$ cat config.mk
export PLATFORM = ihp-sg13g2
export DESIGN_NAME = fib_hash_arbiter
export DESIGN_NICKNAME = d
export VERILOG_FILES = /design/src/rtl/fib_hash_arbiter.sv
export SDC_FILE = /design/constraint.sdc
export NUM_CORES = 1
export LEC_CHECK = 0
export BUFFER_PORTS_ARGS = -buffer_cell sg13g2_buf_2
export CAP_MARGIN = 5
export CORE_MARGIN = 35
export CORE_UTILIZATION = 47
export DETAILED_ROUTE_END_ITERATION = 10
export HOLD_SLACK_MARGIN = 0.03
export PLACE_DENSITY = 0.85
export SETUP_SLACK_MARGIN = 0.5
export SKIP_LAST_GASP = 1
export SLEW_MARGIN = 20
export SYNTH_ARGS = -nofsm -noshare
export SYNTH_HDL_FRONTEND = slang
export SYNTH_SLANG_ARGS = --single-unit
$ cat constraint.sdc
create_clock -name clk -period 2.2 [get_ports clk]
set_input_delay 0.22 -clock clk [delete_from_list [all_inputs] [get_ports clk]]
set_output_delay 0.22 -clock clk [all_outputs]
set_load 0.05 [all_outputs]
$ cat src/rtl/fib_hash_arbiter.sv
// Shares one FIB hash unit between the INS and LKP requesters.
// Round-robin grant, operands latched at grant, one-cycle done pulse per transaction.
module fib_hash_arbiter #(
  parameter int HASH_LAT = 1,
  parameter int PFX_W    = 64,
  parameter int LEN_W    = 6,
  parameter int HASH_W   = 10
) (
  input  logic              clk,
  input  logic              rst,
  input  logic              ins_req,
  input  logic [PFX_W-1:0]  ins_prefix,
  input  logic [LEN_W-1:0]  ins_len,
  output logic              ins_done,
  input  logic              lkp_req,
  input  logic [PFX_W-1:0]  lkp_prefix,
  input  logic [LEN_W-1:0]  lkp_len,
  output logic              lkp_done,
  output logic [HASH_W-1:0] hash_out,
  output logic              busy,
  output logic [PFX_W-1:0]  hash_prefix_out,
  output logic [LEN_W-1:0]  hash_len_out,
  input  logic [HASH_W-1:0] hash_value_in
);

  typedef enum logic [1:0] {IDLE, HASH, DONE} state_t;
  typedef enum logic {OWN_INS, OWN_LKP} owner_t;

  state_t             state;
  owner_t             owner;
  owner_t             last_grant;
  logic [3:0]         cnt;
  logic [PFX_W-1:0]   lat_prefix;
  logic [LEN_W-1:0]   lat_len;
  logic               grant_lkp;

  // On a tie LKP wins only if INS was granted last.
  always_comb begin
    grant_lkp = lkp_req && (!ins_req || (last_grant == OWN_INS));
  end

  always_ff @(posedge clk or posedge rst) begin
    if (rst) begin
      state      <= IDLE;
      owner      <= OWN_INS;
      last_grant <= OWN_LKP;
      cnt        <= '0;
      lat_prefix <= '0;
      lat_len    <= '0;
      hash_out   <= '0;
    end else begin
      case (state)
        IDLE: begin
          if (ins_req || lkp_req) begin
            owner      <= grant_lkp ? OWN_LKP : OWN_INS;
            last_grant <= grant_lkp ? OWN_LKP : OWN_INS;
            lat_prefix <= grant_lkp ? lkp_prefix : ins_prefix;
            lat_len    <= grant_lkp ? lkp_len : ins_len;
            cnt        <= 4'(HASH_LAT - 1);
            state      <= HASH;
          end
        end
        HASH: begin
          if (cnt != '0) begin
            cnt <= cnt - 4'd1;
          end else begin
            hash_out <= hash_value_in;
            state    <= DONE;
          end
        end
        DONE:    state <= IDLE;
        default: state <= IDLE;
      endcase
    end
  end

  always_comb begin
    busy            = (state != IDLE);
    ins_done        = (state == DONE) && (owner == OWN_INS);
    lkp_done        = (state == DONE) && (owner == OWN_LKP);
    hash_prefix_out = (state == HASH) ? lat_prefix : '0;
    hash_len_out    = (state == HASH) ? lat_len : '0;
  end

endmodule
==> out/results.txt <==
FP Rows: 32
Proportion of layout cells with a drive suffix above 1: 35.9%
Starting Density: 49.6%
All-layer global routing usage: 8.19%
ANT cells: 0
Setup WS pre-CTS: 742 ps
Max-cap viol count: 0
Fin cells: 741
Area growth from synthesis to layout: 36.1%
Crit end category: output pin
Inst Count DP: 710
Full die area: 38900 sq um
DR pass1 iterations: 5
First-pass GRT wire length: 34800 microns
Failing checks: max-fanout violations
Final hold viol count: 0
Crit path max fanout: 7
Synth unique cells: 24
Hold Path Depth: 3
Reg2reg path depth: 7
Final #Nets: 889
Via density: 5.70
Via count: 4225
I/O Pins: 237
Clock latency on the worst-skew pair: 330 ps
Ys Warns: 1
Data required time of the critical path: 1980 ps
Initial antenna violation count: 0
Final setup TNS: 0 ps
Critical path startpoint category: flip-flop
Worst-path clk slew: 40 ps
Headroom to the max-slew limit: 87.6%
Pleak: 382 nW
Worst hold slack: 49.6 ps
Tap cells: 0
Seq/Total Area, Yosys: 56.7%
Max Root-Sink Buffers: 2
Die H: 197 microns
Pins Over Slew Limit: 0
Final worst setup slack: 633 ps
Slowest stage delay, CP: 230 ps
Grt ovf: 0
Worst-margin pin slew: 311 ps
CTS buffer count: 17
Clock Tree Root: buf_4
Largest net degree at the start of global routing: 17
VDD IR max: 0.0274 V
#FFs+latches synth: 88
# DRC: 0
RSZ-0062 raised after global routing: no
Global placer's final weighted congestion: 0.593
Antenna Nets Post-Route: 0
Pwr dens: 689 nW/um^2
Clock skew: 5.70 ps
DP HPWL: 21500 microns
Tcrit/Tclk final: 71.2%
CP Class: reg -> out
Crit-path cells: nor2b_2, buf_2, buf_1, and2_1, buf_2
Synth Net Count: 602
Area leader, netlist: dfrbpq_1
Arrival time at the worst endpoint: 1350 ps
Post-synthesis cell count: 448
Most common cell on crit path: buf_2
Max-fanout violation count: 1
H-tree levels: 4
Setup Viol. Count Final: 0
WL final: 24900 microns
Post-Syn Area: 7610 sq um
Status: complete, but fails checks
Core ar.: 15300 sq um
Crit-path slowest cell: dfrbpq_1
Post-synthesis average cell area: 17.0 sq um
Wire per inst: 33.6 microns
CTS tree: done
Synth top area share: 56.7%
IO buf count: 236
CTS sink count: 88
Number of global-route vias before repair: 4333
Die width: 197 microns
First DRT Iteration DRCs: 320
Top post-synthesis cells by area: dfrbpq_1, nand2_1, a22oi_1
Hold Crit Class: in -> reg
Achievable Freq: 0.638 GHz
Clock period minus worst slack: 1570 ps
logic make-up after synthesis:
logic type             Yosys count  synth area share, %
multiplexers                    10                 2.39
AO/OA/AOI/OAI                   78                 11.0
flip-flops                      88                 56.7
AND/OR/NAND/NOR                233                 24.8
buffers and inverters           39                 5.08
state kept, by name, indices dropped and copies added, names as in the netlist:
name,flops
cnt,4
hash_out,10
last_grant,1
lat_len,6
lat_prefix,64
owner,1
state,2
placed cells by master (no fill, tap or decap):
master	count
buf_2	244
nand2_1	142
dfrbpq_1	88
a22oi_1	70
and2_1	70
buf_1	55
buf_8	16
inv_1	12
mux2_1	10
o21ai_1	5
nand3_1	5
and3_1	3
dlygate4sd3_1	3
nand2b_1	2
nor3_1	2
nand3b_1	2
a21o_1	2
nor2_2	1
nor2b_2	1
inv_2	1
nor2_1	1
or2_1	1
nor3_2	1
nand2_2	1
nand4_1	1
a21oi_1	1
buf_4	1
cell usage after synthesis:
master and n:
dfrbpq_1 88, o21ai_1 5, nand4_1 1, buf_2 28, nor3_2 1, mux2_1 10
nor2_2 1, a21o_1 2, buf_8 2, a22oi_1 70, nand2_1 142, nand2_2 1
and2_1 70, buf_4 4, and3_1 3, nand3b_1 2, nor2b_1 1, nand2b_1 2
nor3_1 2, inv_1 5, or2_1 1, a21oi_1 1, nand3_1 5, nor2_1 1
critical path: cells and delay by family (launching register included):
family	cells	cell delay [ps]
buffers and inverters	3	490
flip-flops	1	230
AND/OR/NAND/NOR	2	290
cell type report:
cell class | count | area [sq um]
Clock buffer | 17 | 392
Clock inverter | 8 | 43.5
Fill cell | 780 | 4980
Inverter | 5 | 29.0
Multi-Input combinational cell | 321 | 2910
Sequential cell | 88 | 4310
Timing Repair Buffer | 302 | 2660
final timing paths:
check	slack (ps)	endpoint	startpoint
hold reg to reg	310	cnt[3]$_DFFE_PP0P_	cnt[3]$_DFFE_PP0P_
setup / recovery	630	hash_prefix_out[61]	state[0]$_DFFE_PP0P_
max in group asynchronous	1410	hash_out[0]$_DFFE_PP0P_	rst
setup reg to reg	850	lat_prefix[26]$_DFFE_PP0P_	state[0]$_DFFE_PP0P_
hold / removal	50	lat_prefix[33]$_DFFE_PP0P_	ins_prefix[33]
min in group asynchronous	230	lat_prefix[27]$_DFFE_PP0P_	rst
through the flow:
step                area (sq um)  utilization [%]  power (W)
floorplan                   7610                -    0.00532
global placement            9840             64.2    0.00610
detailed placement          9840             64.2    0.00620
CTS                        10300             67.1    0.00717
global route               10300             67.5    0.00749
finish                     10300             67.5    0.00713
routing by layer:
metal	wire (microns)	global-route usage, %	up-vias
Metal1	-	-	2158
Metal2	13700	21.0	1975
Metal3	10700	12.6	92
Metal4	490	0	0
Metal5	0	0	-
report_power, final:
group | internal, W | switching, W | total, W
clock network | 0.000558 | 0.000407 | 0.000965
registers | 0.00319 | 0.000250 | 0.00344
logic | 0.000919 | 0.00181 | 0.00273
total | 0.00467 | 0.00246 | 0.00713
what timing repair did:
item | 4_1_cts | 5_1_grt
endpoints found under the hold margin | 0 | 3
setup buffers | 0 | 3
endpoints found under the setup margin | 36 | 26
hold buffers | 0 | 3
resized for setup | 1 | 0
No activity file was read; power rests on OpenSTA's default activity.
